`src/rtl/fsm_state_monitor.sv`:
```
// Passive monitor for the traffic FSM state bus: transition log FIFO, dwell timer, illegal/stuck watchdog.
// Optional saturating transition counter is built when STATE_MON_TRANS_CNT_EN is defined.

module fsm_state_monitor #(
  parameter int STATE_W   = 8,
  parameter int CNT_W     = 16,
  parameter int MAX_DWELL = 1000,
  parameter int LOG_DEPTH = 4
) (
  input  logic                 clk,
  input  logic                 rst,
  input  logic [STATE_W-1:0]   state,
  input  logic                 mant,
  input  logic                 log_rd,
  output logic                 log_valid,
  output logic [2*STATE_W-1:0] log_data,
  output logic                 log_overflow,
  output logic                 chg,
  output logic [CNT_W-1:0]     dwell,
  output logic                 illegal,
  output logic                 stuck,
  output logic [1:0]           mon_state,
  output logic [CNT_W-1:0]     trans_count
);

  localparam int               PTR_W       = (LOG_DEPTH > 1) ? $clog2(LOG_DEPTH) : 1;
  localparam logic [PTR_W:0]   FULL_CNT    = (PTR_W+1)'(LOG_DEPTH);
  localparam logic [CNT_W-1:0] DWELL_LIMIT = CNT_W'(MAX_DWELL - 1);

  typedef enum logic [1:0] {
    MON_INIT  = 2'd0,
    MON_RUN   = 2'd1,
    MON_MAINT = 2'd2,
    MON_FAULT = 2'd3
  } mon_state_e;

  logic [STATE_W-1:0]   s_q, prev_q;
  logic                 m_q;
  mon_state_e           mon_q;
  logic [CNT_W-1:0]     dwell_q;
  logic                 chg_q, illegal_q, stuck_q;
  logic                 multi_hot, change;

  logic [2*STATE_W-1:0] mem [LOG_DEPTH];
  logic [PTR_W-1:0]     wr_ptr_q, rd_ptr_q;
  logic [PTR_W:0]       count_q;
  logic                 ovf_q, fifo_empty, fifo_full, pop, push_ok;

  // NOTE: the sample stage is deliberately not reset, so the bus value captured at
  // the reset edge is what INIT loads into prev_q and no false change follows.
  always_ff @(posedge clk) begin
    s_q <= state;
    m_q <= mant;
  end

  assign multi_hot = ($countones(s_q) > 1);
  assign change    = (mon_q != MON_INIT) && (s_q != prev_q);

  // NOTE: sequential state uses non-blocking assignments only; later assignments in
  // the same block (dwell clears below) deliberately override the default update.
  always_ff @(posedge clk) begin
    if (rst) begin
      mon_q     <= MON_INIT;
      prev_q    <= '0;
      dwell_q   <= '0;
      chg_q     <= 1'b0;
      illegal_q <= 1'b0;
      stuck_q   <= 1'b0;
    end else begin
      chg_q <= change;
      if (change) begin
        prev_q  <= s_q;
        dwell_q <= '0;
      end else if (dwell_q != '1) begin
        dwell_q <= dwell_q + CNT_W'(1);
      end

      unique case (mon_q)
        MON_INIT: begin
          prev_q  <= s_q;
          dwell_q <= '0;
          if (multi_hot) begin
            illegal_q <= 1'b1;
            mon_q     <= MON_FAULT;
          end else begin
            mon_q <= m_q ? MON_MAINT : MON_RUN;
          end
        end
        MON_RUN: begin
          if (multi_hot) begin
            illegal_q <= 1'b1;
            mon_q     <= MON_FAULT;
          end else if (m_q) begin
            mon_q <= MON_MAINT;
          end else if (!change && dwell_q == DWELL_LIMIT) begin
            stuck_q <= 1'b1;
            mon_q   <= MON_FAULT;
          end
        end
        MON_MAINT: begin
          if (multi_hot) begin
            illegal_q <= 1'b1;
            mon_q     <= MON_FAULT;
          end else if (!m_q) begin
            mon_q   <= MON_RUN;
            dwell_q <= '0;
          end
        end
        MON_FAULT: ;  // left only through rst
        default: mon_q <= MON_FAULT;
      endcase
    end
  end

  assign fifo_empty = (count_q == '0);
  assign fifo_full  = (count_q == FULL_CNT);
  assign pop        = log_rd && !fifo_empty;
  assign push_ok    = change && (!fifo_full || pop);

  // NOTE: log storage carries no reset; occupancy and pointers alone define validity.
  always_ff @(posedge clk) begin
    if (push_ok) mem[wr_ptr_q] <= {prev_q, s_q};
  end

  always_ff @(posedge clk) begin
    if (rst) begin
      wr_ptr_q <= '0;
      rd_ptr_q <= '0;
      count_q  <= '0;
      ovf_q    <= 1'b0;
    end else begin
      if (push_ok) wr_ptr_q <= wr_ptr_q + PTR_W'(1);
      if (pop)     rd_ptr_q <= rd_ptr_q + PTR_W'(1);
      case ({push_ok, pop})
        2'b10:   count_q <= count_q + (PTR_W+1)'(1);
        2'b01:   count_q <= count_q - (PTR_W+1)'(1);
        default: ;
      endcase
      if (change && fifo_full && !pop) ovf_q <= 1'b1;
    end
  end

`ifdef STATE_MON_TRANS_CNT_EN
  logic [CNT_W-1:0] trans_q;

  always_ff @(posedge clk) begin
    if (rst) begin
      trans_q <= '0;
    end else if (change && trans_q != '1) begin
      trans_q <= trans_q + CNT_W'(1);
    end
  end

  assign trans_count = trans_q;
`else
  assign trans_count = '0;
`endif

  assign log_valid    = !fifo_empty;
  assign log_data     = fifo_empty ? '0 : mem[rd_ptr_q];
  assign log_overflow = ovf_q;
  assign chg          = chg_q;
  assign dwell        = dwell_q;
  assign illegal      = illegal_q;
  assign stuck        = stuck_q;
  assign mon_state    = mon_q;

endmodule

```
`config.mk`:
```
export PLATFORM = asap7
export DESIGN_NAME = fsm_state_monitor
export DESIGN_NICKNAME = d
export VERILOG_FILES = /design/src/rtl/fsm_state_monitor.sv
export SDC_FILE = /design/constraint.sdc
export NUM_CORES = 1
export LEC_CHECK = 0
export ABC_AREA = 1
export BUFFER_PORTS_ARGS = -buffer_cell BUFx4_ASAP7_75t_R
export CAP_MARGIN = 40
export CORE_MARGIN = 1.5
export CORE_UTILIZATION = 55
export CORNER = TC
export DETAILED_ROUTE_END_ITERATION = 7
export MAX_ROUTING_LAYER = M5
export PLACE_DENSITY_LB_ADDON = 0.2
export SYNTH_ARGS = -nofsm -noshare
export SYNTH_HDL_FRONTEND = slang
export SYNTH_SLANG_ARGS = --single-unit
```
`constraint.sdc`:
```
# times in ps, capacitances in fF
create_clock -name clk -period 530 [get_ports clk]
set_input_delay 26.5 -clock clk [delete_from_list [all_inputs] [get_ports clk]]
set_output_delay 26.5 -clock clk [all_outputs]
set_load 2 [all_outputs]
```
==> results of run 1 <==
placed cells by master, fill, tap and decap left out, drive strengths merged, types with 7 or more instances in the layout:
cell type,synthesis,routed
AND2,8,8
AND3,13,13
AO21,132,132
AOI21,29,29
BUF,44,96
DFFHQN,112,112
INV,62,63
NAND2,28,28
NOR2,106,106
OA21,7,7
OAI21,13,13
TIELO,1,16
XNOR2,7,7
XOR2,14,14
cell type report:
type / instances / share of cell area
repair buffers: 81 / 0.08572
clock inverters: 1 / 0.0008437
clock buffers: 15 / 0.02869
well taps: 86 / 0.02902
flip-flops and latches: 112 / 0.3780
inverters: 62 / 0.03139
multi-input cells: 380 / 0.4382
tie cells: 16 / 0.008100
through the flow:
step | hold slack (ps) | instance area, um^2 | setup WS (ps) | util | power, mW
finish | 4.957 | 86.40 | 69.77 | 0.6293 | 0.8064
global route | 1.556 | 86.40 | 49.22 | 0.6293 | 0.8314
CTS | 3.437 | 86.40 | 72.10 | 0.6293 | 0.8096
detailed placement | 39.49 | 81.81 | 71.81 | 0.5958 | 0.6403
global placement | 39.43 | 81.81 | 84.08 | 0.5958 | 0.6372
floorplan | 15.89 | 77.99 | 147.9 | - | 0.6055
tightest hold or removal path: cells and delay by family:
| kind | cells | cell delay (ps) |
|---|---|---|
| buffers and inverters | 2 | 48 |
| AND/OR/NAND/NOR | 1 | 14 |
kinds of logic (layout without fill, tap and decap cells):
logic type | Yosys count | in the layout | share of synthesized area
compound gates | 184 | 184 | 0.2338
xor+xnor | 21 | 21 | 0.04393
fa+ha+maj | 2 | 2 | 0.004336
buf+inv | 106 | 159 | 0.08748
flops | 112 | 112 | 0.4223
other cells | 1 | 16 | 0.0005656
simple gates | 173 | 173 | 0.2076
power by group through the flow:
stage | logic [mW] | registers [mW] | clock network [mW]
after global placement | 0.235 | 0.402 | 0
after global routing | 0.254 | 0.396 | 0.182
after floorplan | 0.207 | 0.398 | 0
final | 0.240 | 0.392 | 0.175
after detailed placement | 0.238 | 0.403 | 0
after CTS | 0.242 | 0.392 | 0.176
path summary, 6_finish.rpt:
check                     start                      to  depth (start not counted)
min                         rst  prev_q[2]$_SDFFE_PP0P_                          3
max reg2reg      s_q[1]$_DFF_P_     dwell[5]$_SDFF_PP0_                         11
min reg2reg  stuck$_SDFFE_PP0P_      stuck$_SDFFE_PP0P_                          1
max              s_q[1]$_DFF_P_     dwell[5]$_SDFF_PP0_                         11
metal layers:
metal | wire (um) | share of wire | up-vias | GRT usage
M2 | 562 | 0.42 | 2665 | 0.1652
M4 | 81 | 0.060 | 44 | 0.02651
M7 | 0 | 0 | - | -
M5 | 39 | 0.029 | 0 | 0.02147
M3 | 669 | 0.50 | 199 | 0.1560
M1 | - | - | 2020 | -
M6 | 0 | 0 | 0 | -
state kept, by name (all words and copies together) (netlist names), named ones only:
register      flops
s_q               8
mem              64
chg               1
m_q               1
count_q           3
dwell            16
prev_q            8
rd_ptr_q          2
mon_state         2
illegal           1
wr_ptr_q          2
stuck             1
log_overflow      1
==> metrics.txt, run 1 <==
status=finished, final reports clean; htree depth=3; Non-Filler Instances=753; RSZ-0062 raised after global routing=no; ys flop type=DFFHQNx1; DRC=0; Starting Density=0.5632; Psw=235.4 uW; Power Internal=570.9 uW; Flop pwr share=0.486; register area=about 33 um^2; CP required=590 ps; Crit Path Class=register to register; mapped cell area=77.33 um^2; startpoint types=register; data arrival time of the critical path=520 ps; Final Slew Violations=0; Die Ht=14.86 um; Routed Antenna Nets=0; LEAKAGE=73.59 nW; ys async rst share=0; Power Dens Cells=9333 nW/um^2; Final Setup Violations=0; Area contributors post-synth=DFFHQNx1 (42%), NOR2x1 (12%), AO21x1 (11%), AOI21x1 (4.4%), AO21x2 (4.2%); DR WL/cell=1.794 um; number of gates resized after CTS=0; row count=43; r2r setup slk=70 ps; DRT iter0 DRCs=between 90 and 100; fin crit period=460.2 ps; Worst Skew=about 5.3 ps; top cell type's share of synthesized area=0.4223; die footprint=220.7 um^2; Avg Cell Area, Syn=0.1291 um^2; Tcrit/Tclk final=0.8684; Vias=4928; CTS sink cnt=between 100 and 150; max-cap violations=0; CTS tree=done; maximum clock rate=~2200 MHz; Rel. slew slack=0.2874; Seq/Total Area, Yosys=0.4223; multi-input logic area=37.86 um^2; Net Sw Frac=0.2919; crit-path max cell delay=72 ps; HP Class=primary input to register; total CTS buffers=9; setup TNS=0 ps; routed vias/inst=6.544; crit-path cells=INVx1, FAx1, AND2x2, OAI21x1, INVx1, AOI22x1, NOR2x1, NAND2x1, OAI21x1, INVx1, AND3x1; VDD IR max=4.009 mV; vias in the first global route=4786; clock latency on the worst-skew pair=68 ps; critical path's most frequent cell=INVx1; Port-buffer cells=50; post-CTS setup buffers=0; Die Width=~15 um; most frequent cell after synthesis=DFFHQNx1; largest net degree at the start of global routing=34; Critical Path Fanout Max=12; layout cell share with drive strength beyond 1=0.2609; cell family with most CP delay=simple AND/OR/NAND/NOR gates; leading area contributor after synthesis=DFFHQNx1; IO Count=67; CTS Root Cell=BUFx4; FF+latch count, synth=about 110; Critical-path top delay cell=DFFHQNx1; Worst Max-Slew Pin Slew=228.0 ps; clock slew at reported path FFs=roughly 32 ps; nets=675; Mapped Cells=599; routability cong.=about 0.56; Hold Vio Cnt, Final=0; Worst Path Buf+Inv=3; CTS Hold Bufs=28; Post-synth top cells=DFFHQNx1 (112), NOR2x1 (102), AO21x1 (100); DRT Pass-1 Iters=3; grt total ovfl=0; dpl hpwl=938.3 um; Synth warnings=1; Setup crit end kind=register; Synth cell types=34; Filler Cell Count=745; worst-case clock buffer depth=2; core area=~140 um^2; Ant. Diodes=0; Detailed Route WL=1.351 mm; dpl cells=709; total track usage=0.09896; clock network fraction of design power=0.217; Logic pwr share=0.298; area grow syn2layout=11.73%; first-pass GRT wire length=2.228 mm
(Power assumes the default switching activity.)
==> run 2: changes to the inputs <==
- ABC_AREA: 1 -> not set
==> run 2 against run 1 <==
Effect of this change:
- synthesized cell count rose by 1.3%
- die area grew 3.4%
- clock power fell by 20%
- sequential share of layout area decreased by 0.56 points
- clock skew is 0.54 ps higher
- register-to-register slack better by 41 ps
- area after synthesis up 4.2%
==> metrics.txt, run 2 <==
DR WL/cell=1.975 um; CTS tree=done; HP Class=primary input to register; largest net degree at the start of global routing=65; worst hold path endpoint=log_overflow$_SDFFE_PP0P_; IO Count=67; row count=between 40 and 50; Critical Path Fanout Max=16; nets=670; max FFs per register=between 60 and 70; Ant. Diodes=0; Worst Skew=5.869 ps; LEAKAGE=about 75 nW; commonest non-fill, non-tap cell in the layout=DFFHQNx1; mapped cell area=around 81 um^2; Port-buffer cells=50; routed vias/inst=around 7; DRT Pass-1 Iters=3; Final Core Density=0.6133; r2r worst-path depth=7; die footprint=228.1 um^2; Vias=5298; Synth warnings=1; Seq/Total Area, Yosys=0.4053; status=finished, final reports clean; htree depth=3; top cell type's share of synthesized area=0.4053; Post-synth top cells=DFFHQNx1 (112), INVx1 (66), AND3x1 (64); Design Power=761.3 uW; worst-case clock buffer depth=2; Power Dens Cells=8676 nW/um^2; core area=roughly 140 um^2; startpoint types=register; HP Start=rst; most frequent cell after synthesis=DFFHQNx1; Die Ht=around 15 um; CP required=597 ps; most frequent cells in the layout=DFFHQNx1 (111), INVx1 (66), AND3x1 (64); worst hold stages=3; VDD IR max=2.215 mV; Starting Density=0.5633; first-pass GRT wire length=about 2.4 mm; Tcrit/Tclk final=0.7913; Routed Antenna Nets=0; number of gates resized after CTS=0; setup TNS=0 ps; reg2reg start=s_q[1]$_DFF_P_; ys flop type=DFFHQNx1; CTS Root Cell=BUFx4; Mapped Cells=607; Final Slew Violations=0; layout cell share with drive strength beyond 1=0.3384; Detailed Route WL=1.481 mm; total CTS buffers=9; Rel. slew slack=0.4371; dpl hpwl=1.012 mm; Area contributors post-synth=DFFHQNx1 (41%), AOI21x1 (9.1%), AND3x1 (6.9%), OA21x2 (5.4%), OA211x2 (5.4%); CTS sink cnt=about 110; routability cong.=0.5803; DRT iter0 DRCs=106; Synth cell types=36; ys async rst share=0; Reg-to-Reg End=dwell[4]$_SDFF_PP0_; total track usage=0.1048; area grow syn2layout=8.883%; data arrival time of the critical path=about 490 ps; r2r setup slk=111 ps; FF+latch count, synth=112; clock slew at reported path FFs=around 32 ps; Worst Max-Slew Pin Slew=180.1 ps; post-CTS setup buffers=0; maximum clock rate=2384 MHz; Die Width=15.10 um; DRC=0; Filler Cell Count=760; leading area contributor after synthesis=DFFHQNx1; Crit Path Class=register to register; vias in the first global route=roughly 5100; grt total ovfl=0; clock latency on the worst-skew pair=around 68 ps; final non-filler cell area=87.74 um^2; Setup crit end kind=register; fin crit period=between 400 and 500 ps; Hold Vio Cnt, Final=0; placed cell area=83.78 um^2; max-cap violations=0; RSZ-0062 raised after global routing=no; largest register by flop count=mem; Avg Cell Area, Syn=0.1328 um^2; Final Setup Violations=0
==> run 2: cell types whose count changed after synthesis, moves of 14 or more <==
cell | before | now
AOI21x1 | 29 | 63
NOR2x1 | 102 | 17
NAND2x1 | 27 | 41
OA211x2 | 0 | 37
AO21x2 | 32 | 0
AND3x1 | 11 | 64
AO21x1 | 100 | 15
OA21x2 | 7 | 43
==> run 2: how the worst max path moves through the flow <==
stage                              start                   to  slack, ps  depth (start not counted)
after floorplan           s_q[1]$_DFF_P_  dwell[0]$_SDFF_PP0_        160                          8
after global placement    s_q[1]$_DFF_P_  dwell[4]$_SDFF_PP0_        124                          7
after detailed placement  s_q[1]$_DFF_P_  dwell[4]$_SDFF_PP0_        116                          7
after CTS                 s_q[1]$_DFF_P_  dwell[4]$_SDFF_PP0_        112                          7
after global routing      s_q[1]$_DFF_P_  dwell[2]$_SDFF_PP0_         96                          7
final                     s_q[1]$_DFF_P_  dwell[4]$_SDFF_PP0_        111                          7
==> run 2: where the power goes <==
part | total [mW] | internal [mW] | switching [mW]
Combinational | 0.228 | 0.126 | 0.102
Sequential | 0.393 | 0.345 | 0.0475
Clock | 0.140 | 0.0548 | 0.0854
Total | 0.761 | 0.526 | 0.235
==> run 2: area by class of cell <==
class                      instances  area, um^2  share of cell area
tie                               16      0.6998            0.007976
sequential                       112       32.67              0.3724
clock buffer                      12       1.443             0.01645
inverter                          66       2.887             0.03290
timing repair buffer              82       7.538             0.08591
multi-input combinational        370       39.53              0.4505
tap                               88       2.566             0.02925
clock inverter                     4      0.4082            0.004653
==> run 2: kinds of logic (layout without fill, tap and decap cells) <==
family,after synthesis,count (layout),synth area share
other,1,16,0.0005428
adder cells (fa/ha/maj),2,2,0.004161
AO/OA/AOI/OAI,171,171,0.2408
buffers and inverters,124,164,0.1037
AND/OR/NAND/NOR,172,172,0.1954
XOR/XNOR,25,25,0.05012
flip-flops,112,112,0.4053
==> run 2: per-layer routing <==
layer	vias up	GRT usage	part of all wire	wire length, um
M7	-	-	0	0
M6	0	-	0	0
M5	0	0.02360	0.024	36
M4	41	0.02243	0.068	101
M3	218	0.1630	0.49	732
M2	2921	0.1815	0.41	610
M1	2118	-	-	-
==> run 2: what timing repair did <==
action,CTS,global route
hold endpoints to repair,26,0
endpoints found under the setup margin,0,0
hold buffers,29,0
==> run 2: metrics by stage <==
stage	cells	setup WS [ps]	hold WS [ps]
after CTS	750	112.0	3.765
after global routing	750	96.32	3.053
final	750	110.6	5.429
after floorplan	622	159.9	15.89
after global placement	705	124.3	39.48
after detailed placement	705	116.0	39.49
==> run 2: worst max-delay path, stage by stage (launching register included) <==
cell	delay, ps
DFFHQNx1	76
INVx1	34
FAx1	86
AND3x1	39
AO221x1	31
AND4x1	44
AOI21x1	43
OA211x2	62
==> run 3: changes to the inputs <==
- clock period: 530 -> 410 ps (I/O delays scaled with it)
==> run 3 against run 2 <==
Effect of this change:
- worst setup slack worse by 93 ps
- fmax is 6.8% higher
- hold slack better by 2.0 ps
- clock power is 43% higher
- count of clock-buffer cells in the layout stayed put
- final area is 1.7% higher
- sequential power is 27% higher
- largest power group unchanged
- highest routed layer unchanged
==> metrics.txt, run 3 (synthesized netlist as in run 2, its figures left out) <==
routability cong.=just under 0.6; Starting Density=0.5633; HP Class=primary input to register; worst hold stages=4; area grow syn2layout=10.71%; Critical Path Fanout Max=16; core area=approximately 140 um^2; most frequent cells in the layout=DFFHQNx1 (111), INVx1 (66), AND3x1 (64); nets=684; Die Ht=~15 um; total track usage=0.1057; Die Width=roughly 15 um; maximum clock rate=2547 MHz; commonest non-fill, non-tap cell in the layout=DFFHQNx1; dpl hpwl=about 1.0 mm; VDD IR max=3.228 mV; Worst Skew=5.119 ps; max layer used=M5; Filler Cell Count=between 700 and 800; row count=44; htree depth=3; Routed Antenna Nets=0; Rel. slew slack=0.4593; LEAKAGE=76.64 nW; CTS Root Cell=BUFx4; max FFs per register=64; max-cap violations=0; Tcrit/Tclk final=0.9578; Detailed Route WL=1.510 mm; crit-path cells=INVx1, FAx1, AND3x1, AO221x1, AND4x1, AOI21x1, OA211x2; worst-case clock buffer depth=2; Power Dens Cells=~11000 nW/um^2; number of gates resized after CTS=0; M3 WL=728 um; Setup crit end kind=register; DRC=0; startpoint types=register; layout cell share with drive strength beyond 1=0.3521; Worst Max-Slew Pin Slew=173.0 ps; wire length on M4=roughly 140 um; DRT iter0 DRCs=109; Final Setup Violations=0; CP required=475 ps; Critical-path top delay cell=FAx1; r2r worst-path depth=7; Final Slew Violations=0; routed vias/inst=roughly 7.0; grt total ovfl=0; die footprint=between 200 and 250 um^2; Ant. Diodes=0; DR WL/cell=1.976 um; RSZ-0062 raised after global routing=no; first-pass GRT wire length=2.419 mm; Crit Path Class=register to register; post-CTS setup buffers=0; CTS tree=done; clock slew at reported path FFs=32 ps; IO Count=67; largest register by flop count=mem; Port-buffer cells=50; status=finished, final reports clean; setup TNS=0 ps; Vias=5356; clock latency on the worst-skew pair=~68 ps; Final Core Density=0.6236; CTS Hold Bufs=31; largest net degree at the start of global routing=65; DRT Pass-1 Iters=4; vias in the first global route=5092; crit-path max cell delay=84 ps; data arrival time of the critical path=approximately 460 ps; Routed M2 length=607 um; fin crit period=392.7 ps; CTS sink cnt=approximately 110; total CTS buffers=9; Hold Vio Cnt, Final=0
## run 3: area by class of cell
cell class / instances / area (um^2) / area share
timing repair buffer: 96 / 8.733 / 0.09789
inverter: 66 / 2.887 / 0.03236
multi-input combinational: 370 / 39.53 / 0.4430
clock inverter: 4 / 0.3645 / 0.004086
tie: 16 / 0.6998 / 0.007844
sequential: 112 / 32.67 / 0.3662
tap: 88 / 2.566 / 0.02876
clock buffer: 12 / 1.764 / 0.01977
## run 3: stage by stage
stage | cell area (um^2) | setup slack [ps] | instances | power, mW | hold slack (ps)
after global routing | 89.22 | 5.754 | 764 | 1.038 | 3.876
after global placement | 84.83 | 33.07 | 717 | 0.8123 | 33.44
after CTS | 89.22 | 19.35 | 764 | 1.010 | 4.755
after floorplan | 81.24 | 39.95 | 622 | 0.7693 | 9.894
final | 89.22 | 17.31 | 764 | 1.007 | 7.385
after detailed placement | 84.83 | 24.58 | 717 | 0.8184 | 33.48
## run 3: critical path: cells and delay by family, from the launching register on
| kind | cells | cell delay [ps] |
|---|---|---|
| adder cells (fa/ha/maj) | 1 | 84 |
| flip-flops | 1 | 58 |
| AO/OA/AOI/OAI | 3 | 138 |
| buffers and inverters | 1 | 24 |
| AND/OR/NAND/NOR | 2 | 82 |
## run 3: final timing paths
path	from	end	slack [ps]
max reg2reg	s_q[1]$_DFF_P_	dwell[2]$_SDFF_PP0_	17
min	mant	m_q$_DFF_P_	7
min reg2reg	mem[2][6]$_DFFE_PP_	mem[2][6]$_DFFE_PP_	52
max	s_q[1]$_DFF_P_	dwell[2]$_SDFF_PP0_	17
## run 3: report_power, final
part	internal (mW)	total (mW)	switching, mW
clock	0.0898	0.200	0.110
sequential	0.446	0.500	0.0540
combinational	0.167	0.307	0.140
## run 3: per-layer routing
| layer | vias up | global-route usage |
|---|---|---|
| M1 | 2146 | - |
| M2 | 2861 | 0.1841 |
| M3 | 308 | 0.1630 |
| M4 | 41 | 0.02415 |
| M5 | 0 | 0.02289 |
| M6 | 0 | - |
| M7 | - | - |
